===== src/rtl/viterbi_pkg.sv =====
// -----------------------------------------------------------------------------
// viterbi_pkg
//   Shared constants and types for the Viterbi decoder front end.
//   WORD_NUM_BIT / POS_NUM_BIT : widths of the word and POS indices
//   POS_NUM                    : number of POS tags swept per observed word
//   P_SIZE                     : width of a probability word
//   MAX_WORD                   : number of valid word entries in the emission table
//   sweep_state_e              : emission sweep sequencer states
// -----------------------------------------------------------------------------
package viterbi_pkg;

    localparam int WORD_NUM_BIT = 8;
    localparam int POS_NUM_BIT  = 4;
    localparam int POS_NUM      = 11;
    localparam int P_SIZE       = 32;

    localparam logic [WORD_NUM_BIT-1:0] MAX_WORD = WORD_NUM_BIT'(95);
    localparam logic [POS_NUM_BIT-1:0]  LAST_POS = POS_NUM_BIT'(POS_NUM - 1);

    typedef enum logic [1:0] {
        IDLE,
        SWEEP,
        DRAIN
    } sweep_state_e;

    // True for the final POS tag of a word's sweep.
    function automatic logic is_last_pos(input logic [POS_NUM_BIT-1:0] pos);
        return pos == LAST_POS;
    endfunction

endpackage


===== src/rtl/emission_out_reg.sv =====
// -----------------------------------------------------------------------------
// emission_out_reg
//   Single-entry valid/ready holding register for (pos, probability, last) beats.
//   The parent asserts load only when the register is empty or being drained
//   in the same cycle, so a held beat is never overwritten.
// Ports:
//   clk, rst        rising-edge clock, synchronous active-high reset
//   load            capture in_* this cycle (register becomes/stays valid)
//   in_pos/in_p     beat POS index and probability to capture
//   in_last         beat is the final POS of the word
//   out_ready       downstream accepts the current beat
//   out_valid       register holds a beat
//   out_pos/out_p   held beat contents
//   out_last        held beat is the last of its word
// -----------------------------------------------------------------------------
module emission_out_reg #(
    parameter int POS_W  = 4,
    parameter int DATA_W = 32
) (
    input  logic              clk,
    input  logic              rst,
    input  logic              load,
    input  logic [POS_W-1:0]  in_pos,
    input  logic [DATA_W-1:0] in_p,
    input  logic              in_last,
    input  logic              out_ready,
    output logic              out_valid,
    output logic [POS_W-1:0]  out_pos,
    output logic [DATA_W-1:0] out_p,
    output logic              out_last
);

    logic              valid_q, valid_d;
    logic [POS_W-1:0]  pos_q,   pos_d;
    logic [DATA_W-1:0] p_q,     p_d;
    logic              last_q,  last_d;

    // Load takes priority over drain; a drained-but-not-reloaded register goes
    // empty while keeping its last contents on the data lines.
    always_comb begin
        valid_d = valid_q;
        pos_d   = pos_q;
        p_d     = p_q;
        last_d  = last_q;
        if (load) begin
            valid_d = 1'b1;
            pos_d   = in_pos;
            p_d     = in_p;
            last_d  = in_last;
        end else if (out_ready) begin
            valid_d = 1'b0;
            last_d  = 1'b0;
        end
    end

    always_ff @(posedge clk) begin
        if (rst) begin
            valid_q <= 1'b0;
            pos_q   <= '0;
            p_q     <= '0;
            last_q  <= 1'b0;
        end else begin
            valid_q <= valid_d;
            pos_q   <= pos_d;
            p_q     <= p_d;
            last_q  <= last_d;
        end
    end

    assign out_valid = valid_q;
    assign out_pos   = pos_q;
    assign out_p     = p_q;
    assign out_last  = last_q;

endmodule


===== src/rtl/emission_sweep_ctrl.sv =====
// -----------------------------------------------------------------------------
// emission_sweep_ctrl
//   Sequencer in front of the emission-probability table. Accepts one word
//   index per observation step, sweeps POS 0..POS_NUM-1 through the
//   (combinational) table and streams (pos, probability) beats downstream.
//   Optional feature macro: EMISS_RANGE_CHECK_EN -- rejects word_in >= MAX_WORD
//   with a one-cycle err pulse instead of sweeping it.
// Ports:
//   clk, rst              rising-edge clock, synchronous active-high reset
//   word_in/word_valid    next observed word index, valid
//   word_ready            controller idle and able to accept a word
//   tbl_word/tbl_pos      table address
//   tbl_p                 table data for the current address (same cycle)
//   out_pos/out_p         current beat POS and emission probability
//   out_valid/out_ready   beat handshake
//   out_last              beat is POS_NUM-1 of this word
//   busy                  sweep in progress
//   err                   (EMISS_RANGE_CHECK_EN) out-of-range word rejected
// -----------------------------------------------------------------------------
module emission_sweep_ctrl
    import viterbi_pkg::*;
(
    input  logic                    clk,
    input  logic                    rst,
    input  logic [WORD_NUM_BIT-1:0] word_in,
    input  logic                    word_valid,
    output logic                    word_ready,
    output logic [WORD_NUM_BIT-1:0] tbl_word,
    output logic [POS_NUM_BIT-1:0]  tbl_pos,
    input  logic [P_SIZE-1:0]       tbl_p,
    output logic [POS_NUM_BIT-1:0]  out_pos,
    output logic [P_SIZE-1:0]       out_p,
    output logic                    out_valid,
    input  logic                    out_ready,
    output logic                    out_last,
    output logic                    busy
`ifdef EMISS_RANGE_CHECK_EN
    ,
    output logic                    err
`endif
);

    sweep_state_e            state_q, state_d;
    logic [WORD_NUM_BIT-1:0] tbl_word_q, tbl_word_d;
    logic [POS_NUM_BIT-1:0]  tbl_pos_q, tbl_pos_d;
    logic                    load;
`ifdef EMISS_RANGE_CHECK_EN
    logic                    err_q, err_d;
`endif

    // Next-state logic. The POS counter advances only when the output register
    // actually captures the current table read, so stalls never skip or repeat
    // a POS. The counter parks on the last POS rather than wrapping.
    always_comb begin
        state_d    = state_q;
        tbl_word_d = tbl_word_q;
        tbl_pos_d  = tbl_pos_q;
        load       = 1'b0;
`ifdef EMISS_RANGE_CHECK_EN
        err_d      = 1'b0;
`endif
        case (state_q)
            IDLE: begin
                if (word_valid) begin
`ifdef EMISS_RANGE_CHECK_EN
                    if (word_in >= MAX_WORD) begin
                        err_d = 1'b1;
                    end else begin
                        tbl_word_d = word_in;
                        tbl_pos_d  = '0;
                        state_d    = SWEEP;
                    end
`else
                    tbl_word_d = word_in;
                    tbl_pos_d  = '0;
                    state_d    = SWEEP;
`endif
                end
            end
            SWEEP: begin
                if (!out_valid || out_ready) begin
                    load = 1'b1;
                    if (is_last_pos(tbl_pos_q)) begin
                        state_d = DRAIN;
                    end else begin
                        tbl_pos_d = tbl_pos_q + 1'b1;
                    end
                end
            end
            DRAIN: begin
                if (out_valid && out_ready) begin
                    state_d = IDLE;
                end
            end
            default: state_d = IDLE;
        endcase
    end

    always_ff @(posedge clk) begin
        if (rst) begin
            state_q    <= IDLE;
            tbl_word_q <= '0;
            tbl_pos_q  <= '0;
        end else begin
            state_q    <= state_d;
            tbl_word_q <= tbl_word_d;
            tbl_pos_q  <= tbl_pos_d;
        end
    end

`ifdef EMISS_RANGE_CHECK_EN
    always_ff @(posedge clk) begin
        if (rst) begin
            err_q <= 1'b0;
        end else begin
            err_q <= err_d;
        end
    end

    assign err = err_q;
`endif

    emission_out_reg #(
        .POS_W  (POS_NUM_BIT),
        .DATA_W (P_SIZE)
    ) u_out_reg (
        .clk       (clk),
        .rst       (rst),
        .load      (load),
        .in_pos    (tbl_pos_q),
        .in_p      (tbl_p),
        .in_last   (is_last_pos(tbl_pos_q)),
        .out_ready (out_ready),
        .out_valid (out_valid),
        .out_pos   (out_pos),
        .out_p     (out_p),
        .out_last  (out_last)
    );

    assign word_ready = (state_q == IDLE);
    assign busy       = (state_q != IDLE);
    assign tbl_word   = tbl_word_q;
    assign tbl_pos    = tbl_pos_q;

endmodule


===== config.mk =====
export PLATFORM = ihp-sg13g2
export DESIGN_NAME = emission_sweep_ctrl
export DESIGN_NICKNAME = d
export VERILOG_FILES = /design/src/rtl/viterbi_pkg.sv /design/src/rtl/emission_out_reg.sv /design/src/rtl/emission_sweep_ctrl.sv
export SDC_FILE = /design/constraint.sdc
export NUM_CORES = 1
export LEC_CHECK = 0
export BUFFER_PORTS_ARGS = -buffer_cell sg13g2_buf_2
export CORE_ASPECT_RATIO = 1.4
export CORE_UTILIZATION = 40
export CTS_CLUSTER_DIAMETER = 150
export DETAILED_ROUTE_END_ITERATION = 7
export GPL_TIMING_DRIVEN = 1
export PLACE_DENSITY = 0.75
export SLEW_MARGIN = 0
export SYNTH_ARGS = -nofsm -noshare
export SYNTH_HDL_FRONTEND = slang
export SYNTH_SLANG_ARGS = --single-unit

===== constraint.sdc =====
create_clock -name clk -period 1.1 [get_ports clk]
set_input_delay 0.22 -clock clk [delete_from_list [all_inputs] [get_ports clk]]
set_output_delay 0.22 -clock clk [all_outputs]
set_load 0.02 [all_outputs]

# After elaboration in Yosys (flattened, before gate mapping)
# Index checks and enable logic that the tools add are counted.
# op_classes
addsub	1
eq_ne	8
muxes	14
n_reduce_logical	10
# ops
cell	count
$mux 4	3
$mux 2	4
$ne 2x2->1 const B	4
$pmux 4 s2	1
$reduce_and 4->1	2
$pmux 2 s3	1
$reduce_bool 2->1	3
$mux 1	5
$add 4x1->4 const B	1
$eq 4x4->1 const B	1
$eq 2x1->1 const B	1
$eq 2x2->1 const B	1
$logic_not 2->1	1
$ne 2x1->1 const B	1
$reduce_and 2->1	1
$logic_and 1x1->1	1
$logic_not 1->1	1
$logic_or 1x1->1	1
# word_totals
register_bits	52
in_bits	44
output_inout_bits	52
word_cells	40

# Longest topological paths before layout
# Gate-level depths: netlist (run 1).
# depth
depth_word	5
ltp_mapped	6
ltp_nobuf	4

# By module
# A second synthesis (run 1) with hierarchy kept.
# hier_totals
cells_unflattened	243
hier_area_um2	4443.4
# by_module_without_submodules
mod	n_inst	cells_per_inst	area_each_um2	seq_area_each_um2
emission_out_reg	1	166	3182.5	1861.6
emission_sweep_ctrl	1	77	1261.0	685.8

# Least setup slack after synthesis (run 1)
# No wires, ideal clock.
# synth_timing
path_kind	reg-to-reg
from	register u_out_reg.valid_q, in the netlist u_out_reg.out_valid
to	register u_out_reg.pos_q[2], in the netlist u_out_reg.out_pos[2]
setup_time_ps	126
t_arrival_ps	760
t_required_ps	974
slack_ps	214
path_stages_with_launch	7
path_buffers	2
period_less_slack_ps	886
cell_sequence	dfrbpq_1 -> nand2b_1 -> and2_1 -> buf_8 -> buf_8 -> nand2_1 -> a21oi_1
# synth_via
elab_chain_cells	4
# synth_rtl
element	line	text
start, declared	emission_out_reg.sv:33	logic valid_q, valid_d;
start signal, assigned	emission_out_reg.sv:63	valid_q <= valid_d;
$logic_not 1->1	emission_sweep_ctrl.sv:81	if (!out_valid || out_ready) begin
$logic_or 1x1->1	emission_sweep_ctrl.sv:81	
$mux 1	emission_sweep_ctrl.sv:81	
$mux 1	emission_sweep_ctrl.sv:62	case (state_q)
end signal, assigned	emission_out_reg.sv:64	pos_q <= pos_d;
end, declared	emission_out_reg.sv:34	logic [POS_W-1:0] pos_q, pos_d;
# Every way passes these cells.
# A chain may end at the register's enable or synchronous reset.

# Worst setup path after layout (run 1)
# layout_timing
from	register state_q[0]
to	register u_out_reg.p_q[24], in the netlist u_out_reg.out_p[24]
# layout_via
elab_chain_cells	2
# layout_rtl
element	line	text
start, declared	emission_sweep_ctrl.sv:43	sweep_state_e state_q, state_d;
start signal, assigned	emission_sweep_ctrl.sv:105	state_q <= state_d;
$eq 2x1->1	emission_sweep_ctrl.sv:62	
$mux 1	emission_sweep_ctrl.sv:62	
end signal, assigned	emission_out_reg.sv:65	p_q <= p_d;
end, declared	emission_out_reg.sv:35	logic [DATA_W-1:0] p_q, p_d;
# Every way passes these cells.

==> flow_summary.yaml, run 1 <==
global_route:
  grt_util_metal2: 0.1802
  antenna_found_initial: 0
  use_metal3: 0.08585
  grt_pass1_wl_mm: 13.06
  grt_busiest_layer: "Metal2"
  overflow: 0
  grt_pass1_vias: 2015
  grt_max_degree: 9
  grt_util_all_layers: 0.06406
  use_metal4: 0
synthesis:
  yosys_warnings: 1
  synth_xor_area_frac: 0.003509
  synthCells: 240
  synth_area_leaders: "dfrbpq_1 62%, nand2_1 16%, a21oi_1 12%"
  synth_top_cell_by_area: "dfrbpq_1"
  syn_area_um2: 4137
  yosys.area_share.simple: 0.2070
  ys_ff_latch: 52
  avgSynthCellArea_um2: 17.24
  synth_seq_area_share: 0.6158
  synth.top_cell.area_share: 0.6158
  synth_mux_area_frac: 0
  synth_comb_area_leader: "simple AND/OR/NAND/NOR gates"
  yosys_most_used_dff: "dfrbpq_1"
  synth_compound_area_frac: 0.1276
  synth.distinct_cells: 24
floorplan:
  dieArea_um2: 18790
  io_pins: 96
  num_rows: 31
  start_util: 0.4132
  coreArea_um2: 10010
  fp.dieW_um: 121.0
  n_tap_cell: 0
  die_h_um: 155.3
finish:
  post-route-util: 0.5634
  layout.cells.most_common: "buf_2"
  finalNonFillerCells: 411
  area_delta_synth_final_pct: 36.36
  num_antenna_cells: 0
  layout_common_cells: "101 x buf_2, 91 x nand2_1, 54 x a21oi_1, 52 x tiehi, 51 x dfrbpq_1"
  drive_gt1_frac: 0.2920
  nets: 453
cts:
  cts_max_level: 3
  cts_made_buffers: 9
  clk_latency_ns: 0.23
  cts_root_buffer: "buf_4"
  holdBufCountCts: 0
  cts_tree: "done"
  path_clk_slew_ns: 0.05
  cts_sinks: 52
  clockBufferDepth: 2
power_and_ir_drop:
  vdd_drop_max_mv: 8.256
  clockPowerShare: 0.187
  power_w: 0.003824
  power.density_nw_per_um2: 677.9
  internal_power_w: 0.003155
  seqPwrFrac: 0.705
  power_frac_comb: 0.108
  p_leak_nw: 300.5
  power_switching_w: 0.0006687
  switching_share: 0.1749
setup_path:
  path_cells: "nor2b_2 > and2_2 > buf_8 > buf_2 > nand2_1 > a21oi_1"
  critPathRequiredTime_ns: 1.20
  max_stage_delay_ns: 0.21
  cp_max_fo: 8
  cp-start-kind: "flip-flop"
  critical_path.endpoint_type: "flip-flop"
  crit_slowest_cell: "dfrbpq_2"
  crit_type: "flip-flop to flip-flop"
  cp.arrival_ns: 1.08
routing:
  routed_via_density: 4.800
  post_drt_wl_per_cell_um: 20.92
  vias: 1973
  drt_pre_antenna_iters: 4
  ant_nets: 0
  drc: 0
  initialDrtViolationCount: 78
  routed_wl_mm: 8.599
sta:
  finalHoldViolations: 0
  fin_crit_ns: 0.9829
  final-max-slew-violation-count: 0
  max_freq_ghz: 1.017
  fanout_violations: 0
  post-route-period-util: 0.8936
  final.setup.tns_ns: 0
  setup_violations: 0
  fin_skew_ns: 0.006000
  rsz0062_at_grt: "false"
  worst_pin_slew_ns: 0.1658
  hold_ws_ns: 0.1511
  max_slew_margin: 0.9339
place:
  place_hpwl_mm: 7.092
  gp_congestion: 0.5306
  place_inst: 397
  port_buffers: 95
run:
  cap_violations: 0
outcome:
  status: "finished clean"
worst_hold_path:
  min_path_type: "primary input to flip-flop"
[cell type report]
class	instances	area [um2]
timing repair buffer	122	1150
fill	565	4371
inverter	2	10.89
tie	52	377.4
sequential	52	2549
multi-input combinational	170	1401
clock buffer	9	130.6
clock inverter	4	21.77
[layer usage]
metal	up-vias	wire, um
Metal1	1118	-
Metal2	843	5196
Metal3	12	3358
Metal4	0	43
Metal5	-	0
[critical path, delay by kind of cell, from the launching register on]
family / cells / cell delay (ns)
AND/OR/NAND/NOR: 3 / 0.36
flip-flops: 1 / 0.21
buffers and inverters: 2 / 0.21
AO/OA/AOI/OAI: 1 / 0.08
[metrics by stage]
step / area (um2) / setup slack, ns
2_1_floorplan: 4507 / 0.2141
3_3_place_gp: 5478 / 0.07679
3_5_place_dp: 5478 / 0.02718
4_1_cts: 5630 / 0.02188
5_1_grt: 5641 / 0.02310
6_report: 5641 / 0.1171
[state kept, by name, summed over array words and instances, names as in the netlist]
register             count
tbl_word                 8
u_out_reg.out_pos        4
tbl_pos                  4
u_out_reg.out_p         32
u_out_reg.out_last       1
state_q                  2
u_out_reg.out_valid      1
[worst paths after layout]
path,to,slack [ns],depth (start not counted),start
worst min-delay path,u_out_reg.out_p[13]$_SDFFE_PP0P_,0.15,3,tbl_p[13]
worst min register to register,u_out_reg.out_p[19]$_SDFFE_PP0P_,0.30,2,u_out_reg.out_p[19]$_SDFFE_PP0P_
worst max-delay path,u_out_reg.out_p[24]$_SDFFE_PP0P_,0.12,6,state_q[0]$_SDFFE_PP0P_
worst max register to register,u_out_reg.out_p[24]$_SDFFE_PP0P_,0.12,6,state_q[0]$_SDFFE_PP0P_
[power by group through the flow]
| stage | combinational, W | sequential, W | clock [W] |
|---|---|---|---|
| global placement | 0.000407 | 0.00273 | 0 |
| floorplan | 0.000172 | 0.00278 | 0 |
| CTS | 0.000414 | 0.00270 | 0.000746 |
| detailed placement | 0.000413 | 0.00273 | 0 |
| global route | 0.000458 | 0.00270 | 0.000819 |
| finish | 0.000413 | 0.00270 | 0.000714 |
[synthesized netlist by cell type (2+ instances only)]
cell / count
inv_1: 2
nor2_1: 3
buf_8: 3
buf_2: 4
dfrbpq_1: 52
nand2_1: 91
a21oi_1: 54
o21ai_1: 3
nor3_1: 2
nand2b_1: 2
and3_1: 2
nand3_1: 2
buf_1: 7
and2_1: 3
[cell families (layout without fill, tap and decap cells)]
| family | Yosys count | count (layout) |
|---|---|---|
| and+or+nand+nor | 111 | 111 |
| xor gates and xnor gates | 1 | 1 |
| DFF | 52 | 52 |
| buffers and inverters | 17 | 137 |
| AOI/OAI and AO/OA | 58 | 58 |
| other | 1 | 52 |
[repair_timing]
| item | CTS | global route |
|---|---|---|
| setup buffers | 0 | 1 |
| resized for setup | 0 | 2 |
| setup endpoints to repair | 0 | 10 |
(Power assumes the default switching activity.)
==> run 2: changes to the inputs <==
--- a/config.mk
+++ b/config.mk
@@ -5,13 +5,15 @@
 export SDC_FILE = /design/constraint.sdc
 export NUM_CORES = 1
 export LEC_CHECK = 0
+export ABC_AREA = 1
 export BUFFER_PORTS_ARGS = -buffer_cell sg13g2_buf_2
+export CAP_MARGIN = 20
 export CORE_ASPECT_RATIO = 1.4
 export CORE_UTILIZATION = 40
-export CTS_CLUSTER_DIAMETER = 150
+export CTS_CLUSTER_DIAMETER = 60
 export DETAILED_ROUTE_END_ITERATION = 7
 export GPL_TIMING_DRIVEN = 1
-export PLACE_DENSITY = 0.75
+export PLACE_DENSITY = 0.74
 export SLEW_MARGIN = 0
 export SYNTH_ARGS = -nofsm -noshare
 export SYNTH_HDL_FRONTEND = slang
==> run 2 against run 1 <==
  * Worst setup slack improved by 0.022 ns
  * Routed wire length fell by 1.5%
  * Largest cell class unchanged
  * Area after synthesis rose by 1.5%
  * Sequential power rose by 3%
  * Sequential share of layout area fell by 0.15 points
==> flow_summary.yaml, run 2 <==
floorplan:
  coreArea_um2: 10070
  n_tap_cell: 0
  die_h_um: 156.2
  dieArea_um2: 18990
  io_pins: 96
  num_rows: 31
  start_util: 0.4170
  fp.dieW_um: 121.6
setup_path:
  crit_type: "flip-flop to flip-flop"
  critical_path.endpoint_type: "flip-flop"
  reg2reg_depth: 7
  r2r_slack_ns: 0.14
  critPathRequiredTime_ns: 1.21
  cp.arrival_ns: 1.07
  cp_max_fo: 6
  cp-start-kind: "flip-flop"
finish:
  layout.cells.most_common: "buf_2"
  post-route-util: 0.5617
  num_antenna_cells: 0
  seqCellArea_um2: 2547
  nets: 466
  fillers: 593
  drive_gt1_frac: 0.2783
  multi_input_comb_area_um2: 1176
  largest_reg_flops: 32
  final_cell_area_um2: 5655
  area_delta_synth_final_pct: 34.70
  layout_common_cells: "98 x buf_2, 55 x inv_1, 52 x dfrbpq_1, 52 x tiehi, 51 x a21oi_1"
worst_hold_path:
  hold-path-cell-count: 2
  min_path_type: "primary input to flip-flop"
synthesis:
  synth.top_cell.area_share: 0.6067
  yosys_most_used_dff: "dfrbpq_1"
  synthCells: 251
  yosysMostFrequentCell: "dfrbpq_1"
  syn_area_um2: 4199
  synth_seq_area_share: 0.6067
  synth.distinct_cells: 18
  ys_ff_latch: 52
  yosys_warnings: 1
  synth_area_leaders: "dfrbpq_1 61%, a21oi_1 11%, o21ai_1 10%"
  avgSynthCellArea_um2: 16.73
  synth_common_cells: "52 x dfrbpq_1, 51 x a21oi_1, 51 x inv_1, 47 x o21ai_1, 10 x nand2_1"
  synth_top_cell_by_area: "dfrbpq_1"
sta:
  fanout_violations: 0
  final.setup.tns_ns: 0
  final-max-slew-violation-count: 0
  post-route-period-util: 0.8737
  fin_skew_ns: 0.004256
  fin_crit_ns: 0.9610
  max_slew_margin: 0.9367
  rsz0062_at_grt: "false"
  worst_pin_slew_ns: 0.1587
  setup_violations: 0
  max_freq_ghz: 1.041
  finalHoldViolations: 0
global_route:
  overflow: 0
  grt_max_degree: 9
  grt_pass1_wl_mm: 12.82
  grt_util_all_layers: 0.06195
  grt_pass1_vias: 2023
  antenna_found_initial: 0
cts:
  cts_resized: 0
  cts_made_buffers: 9
  cts_max_level: 3
  holdBufCountCts: 0
  clockBufferDepth: 2
  clk_latency_ns: 0.23
  path_clk_slew_ns: 0.05
  cts_sinks: 52
  cts_tree: "done"
  cts_root_buffer: "buf_4"
  postCtsSetupBuffers: 0
place:
  gp_congestion: 0.5181
  place_hpwl_mm: 7.041
  port_buffers: 95
  placed_area_um2: 5503
power_and_ir_drop:
  vdd_drop_max_mv: 3.279
  power.density_nw_per_um2: 708.6
  p_leak_nw: 298.5
run:
  cap_violations: 0
routing:
  routed_wl_mm: 8.466
  drt_pre_antenna_iters: 4
  routed_via_density: 4.658
  vias: 1975
  drc: 0
  ant_nets: 0
  post_drt_wl_per_cell_um: 19.97
  initialDrtViolationCount: 54
outcome:
  status: "finished clean"
-- run 2: worst paths after layout --
check | startpoint | to
max | state_q[0]$_SDFFE_PP0P_ | u_out_reg.out_p[2]$_SDFFE_PP0P_
min | rst | tbl_pos[0]$_SDFFE_PP0P_
max reg2reg | state_q[0]$_SDFFE_PP0P_ | u_out_reg.out_p[2]$_SDFFE_PP0P_
min reg2reg | tbl_word[2]$_SDFFE_PP0P_ | tbl_word[2]$_SDFFE_PP0P_
-- run 2: layer usage --
| layer | up-vias | wire length [um] | GRT usage |
|---|---|---|---|
| Metal5 | - | 0 | 0 |
| Metal2 | 817 | 5253 | 0.1725 |
| Metal1 | 1140 | - | - |
| Metal4 | 0 | 92 | 0 |
| Metal3 | 18 | 3120 | 0.08432 |
-- run 2: cell type report --
class                           count  share of cell area
Tie cell                           52             0.06673
Timing Repair Buffer              123              0.1976
Clock inverter                      4            0.003850
Clock buffer                        9             0.02310
Inverter                           52             0.05037
Multi-Input combinational cell    132              0.2079
Sequential cell                    52              0.4504
-- run 2: worst max-delay path: stages (launching register included) --
cell	delay (ns)
dfrbpq_1	0.20
inv_1	0.06
nor2_2	0.08
nand2_2	0.11
buf_4	0.12
buf_1	0.12
o21ai_1	0.12
a21oi_1	0.05
-- run 2: logic make-up (layout without fill, tap and decap cells) --
kind of cell           count (synthesis)  after routing  synth area share
AND/OR/NAND/NOR                       34             34           0.06828
other                                  1             52          0.001729
AO/OA/AOI/OAI                         98             98            0.2118
flip-flops                            52             52            0.6067
buffers and inverters                 66            188            0.1115
-- run 2: metrics by stage --
| step | instances | setup WS (ns) | hold slack (ns) | power [W] |
|---|---|---|---|---|
| 3_3_place_gp | 411 | 0.1104 | 0.2738 | 0.003323 |
| 2_1_floorplan | 302 | 0.2093 | 0.3145 | 0.003112 |
| 6_report | 424 | 0.1390 | 0.1515 | 0.004007 |
| 4_1_cts | 424 | 0.1209 | 0.1382 | 0.004053 |
| 5_1_grt | 424 | 0.01507 | 0.1270 | 0.004182 |
| 3_5_place_dp | 411 | 0.07405 | 0.2780 | 0.003339 |
-- run 2: report_power, final --
| group | internal [W] | switching [W] |
|---|---|---|
| sequential | 0.00274 | 0.0000462 |
| clock | 0.000313 | 0.000394 |
| combinational | 0.000206 | 0.000313 |
==> run 3: changes to the inputs <==
--- a/config.mk
+++ b/config.mk
@@ -9,11 +9,11 @@
 export BUFFER_PORTS_ARGS = -buffer_cell sg13g2_buf_2
 export CAP_MARGIN = 20
 export CORE_ASPECT_RATIO = 1.4
-export CORE_UTILIZATION = 40
+export CORE_UTILIZATION = 50
 export CTS_CLUSTER_DIAMETER = 60
 export DETAILED_ROUTE_END_ITERATION = 7
 export GPL_TIMING_DRIVEN = 1
-export PLACE_DENSITY = 0.74
+export PLACE_DENSITY = 0.89
 export SLEW_MARGIN = 0
 export SYNTH_ARGS = -nofsm -noshare
 export SYNTH_HDL_FRONTEND = slang
==> run 3 against run 2 <==
  * Routed wire length is 2.2% higher
  * Die area decreased by 15%
  * Total power barely moved
  * Utilization grew 13 points
  * Sequential share of layout area rose by 0.31 points
  * Highest routed layer unchanged
==> flow_summary.yaml, run 3 (synthesized netlist as in run 2, its figures left out) <==
cts:
  cts_tree: "done"
  holdBufCountCts: 0
  clk_latency_ns: 0.23
  cts_made_buffers: 9
  clockBufferDepth: 2
  path_clk_slew_ns: 0.05
  cts_sinks: 52
  cts_max_level: 3
  cts_resized: 0
  postCtsSetupBuffers: 0
  cts_root_buffer: "buf_4"
place:
  placed_area_um2: 5465
  place_hpwl_mm: 7.296
  gp_congestion: 0.5140
  port_buffers: 95
sta:
  worst_pin_slew_ns: 0.1988
  max_freq_ghz: 0.9724
  setup_violations: 0
  fanout_violations: 0
  rsz0062_at_grt: "false"
  final.setup.tns_ns: 0
  fin_crit_ns: 1.028
  fin_skew_ns: 0.005419
  post-route-period-util: 0.9349
  finalHoldViolations: 0
  hold_ws_ns: 0.1609
  max_slew_margin: 0.9207
  final-max-slew-violation-count: 0
floorplan:
  start_util: 0.5165
  n_tap_cell: 0
  dieArea_um2: 16130
  num_rows: 28
  fp.dieW_um: 112.4
  die_h_um: 143.4
  coreArea_um2: 8129
  io_pins: 96
routing:
  initialDrtViolationCount: 146
  ant_nets: 0
  post_drt_wl_per_cell_um: 20.50
  routed_via_density: 4.891
  routed_wl_mm: 8.653
  vias: 2064
  drt_pre_antenna_iters: 4
  drc: 0
finish:
  layout_common_cells: "98 x buf_2, 55 x inv_1, 52 x dfrbpq_1, 52 x tiehi, 51 x a21oi_1"
  num_antenna_cells: 0
  post-route-util: 0.6911
  largest_reg_flops: 32
  area_delta_synth_final_pct: 33.79
  nets: 464
  layout.cells.most_common: "buf_2"
  final_cell_area_um2: 5617
  drive_gt1_frac: 0.2749
power_and_ir_drop:
  vdd_drop_max_mv: 5.868
  power_w: 0.004004
  p_leak_nw: 185.5
  power.density_nw_per_um2: 712.8
setup_path:
  critPathRequiredTime_ns: 1.20
  path_delay_family: "buffers and inverters"
  critical_path.endpoint_type: "flip-flop"
  crit_cells: 7
  cp.arrival_ns: 1.13
  cp_max_fo: 8
  startpoint: "state_q[0]$_SDFFE_PP0P_"
  reg2reg_depth: 7
  crit_type: "flip-flop to flip-flop"
  cp-start-kind: "flip-flop"
  crit_buf_inv: 3
  crit_slowest_cell: "dfrbpq_1"
  timing.rr.start: "state_q[0]$_SDFFE_PP0P_"
  path_cells: "inv_1 > nor2_2 > nand2_2 > buf_4 > buf_1 > o21ai_1 > a21oi_1"
  max_stage_delay_ns: 0.21
worst_hold_path:
  min_path_type: "primary input to flip-flop"
  hold-path-cell-count: 2
  min_from: "rst"
global_route:
  overflow: 0
  grt_util_all_layers: 0.07674
  grt_pass1_vias: 2045
  grt_pass1_wl_mm: 13.33
  antenna_found_initial: 0
  grt_max_degree: 9
run:
  cap_violations: 0
outcome:
  status: "finished clean"
[run 3: report_power, final]
| part | internal (W) | total, W | switching (W) |
|---|---|---|---|
| Clock | 0.000313 | 0.000701 | 0.000388 |
| Combinational | 0.000201 | 0.000520 | 0.000319 |
| Sequential | 0.00274 | 0.00278 | 0.0000481 |
| Total | 0.00325 | 0.00400 | 0.000755 |
[run 3: metrics by stage]
step           cells  setup slack (ns)
2_1_floorplan    302            0.2093
3_3_place_gp     409           0.09334
3_5_place_dp     409           0.02077
4_1_cts          422           0.08299
5_1_grt          422         0.0004901
6_report         422           0.07161
[run 3: per-layer routing]
| layer | wire length (um) | GRT usage |
|---|---|---|
| Metal2 | 5432 | 0.2310 |
| Metal3 | 3034 | 0.09410 |
| Metal4 | 186 | 0 |
| Metal5 | 0 | 0 |
[run 3: layout make-up]
cell class              instances  area [um2]
flip-flops and latches         52        2547
fillers                       406        2511
multi-input cells             132        1176
repair buffers                121        1080
tie cells                      52       377.4
inverters                      52       284.9
clock buffers                   9       130.6
clock inverters                 4       21.77
[run 3: path summary, 6_finish.rpt]
| path | end | slack, ns |
|---|---|---|
| max reg2reg | u_out_reg.out_p[18]$_SDFFE_PP0P_ | 0.07 |
| min reg2reg | tbl_word[3]$_SDFFE_PP0P_ | 0.29 |
| min | state_q[1]$_SDFFE_PP0P_ | 0.16 |
| max | u_out_reg.out_p[18]$_SDFFE_PP0P_ | 0.07 |
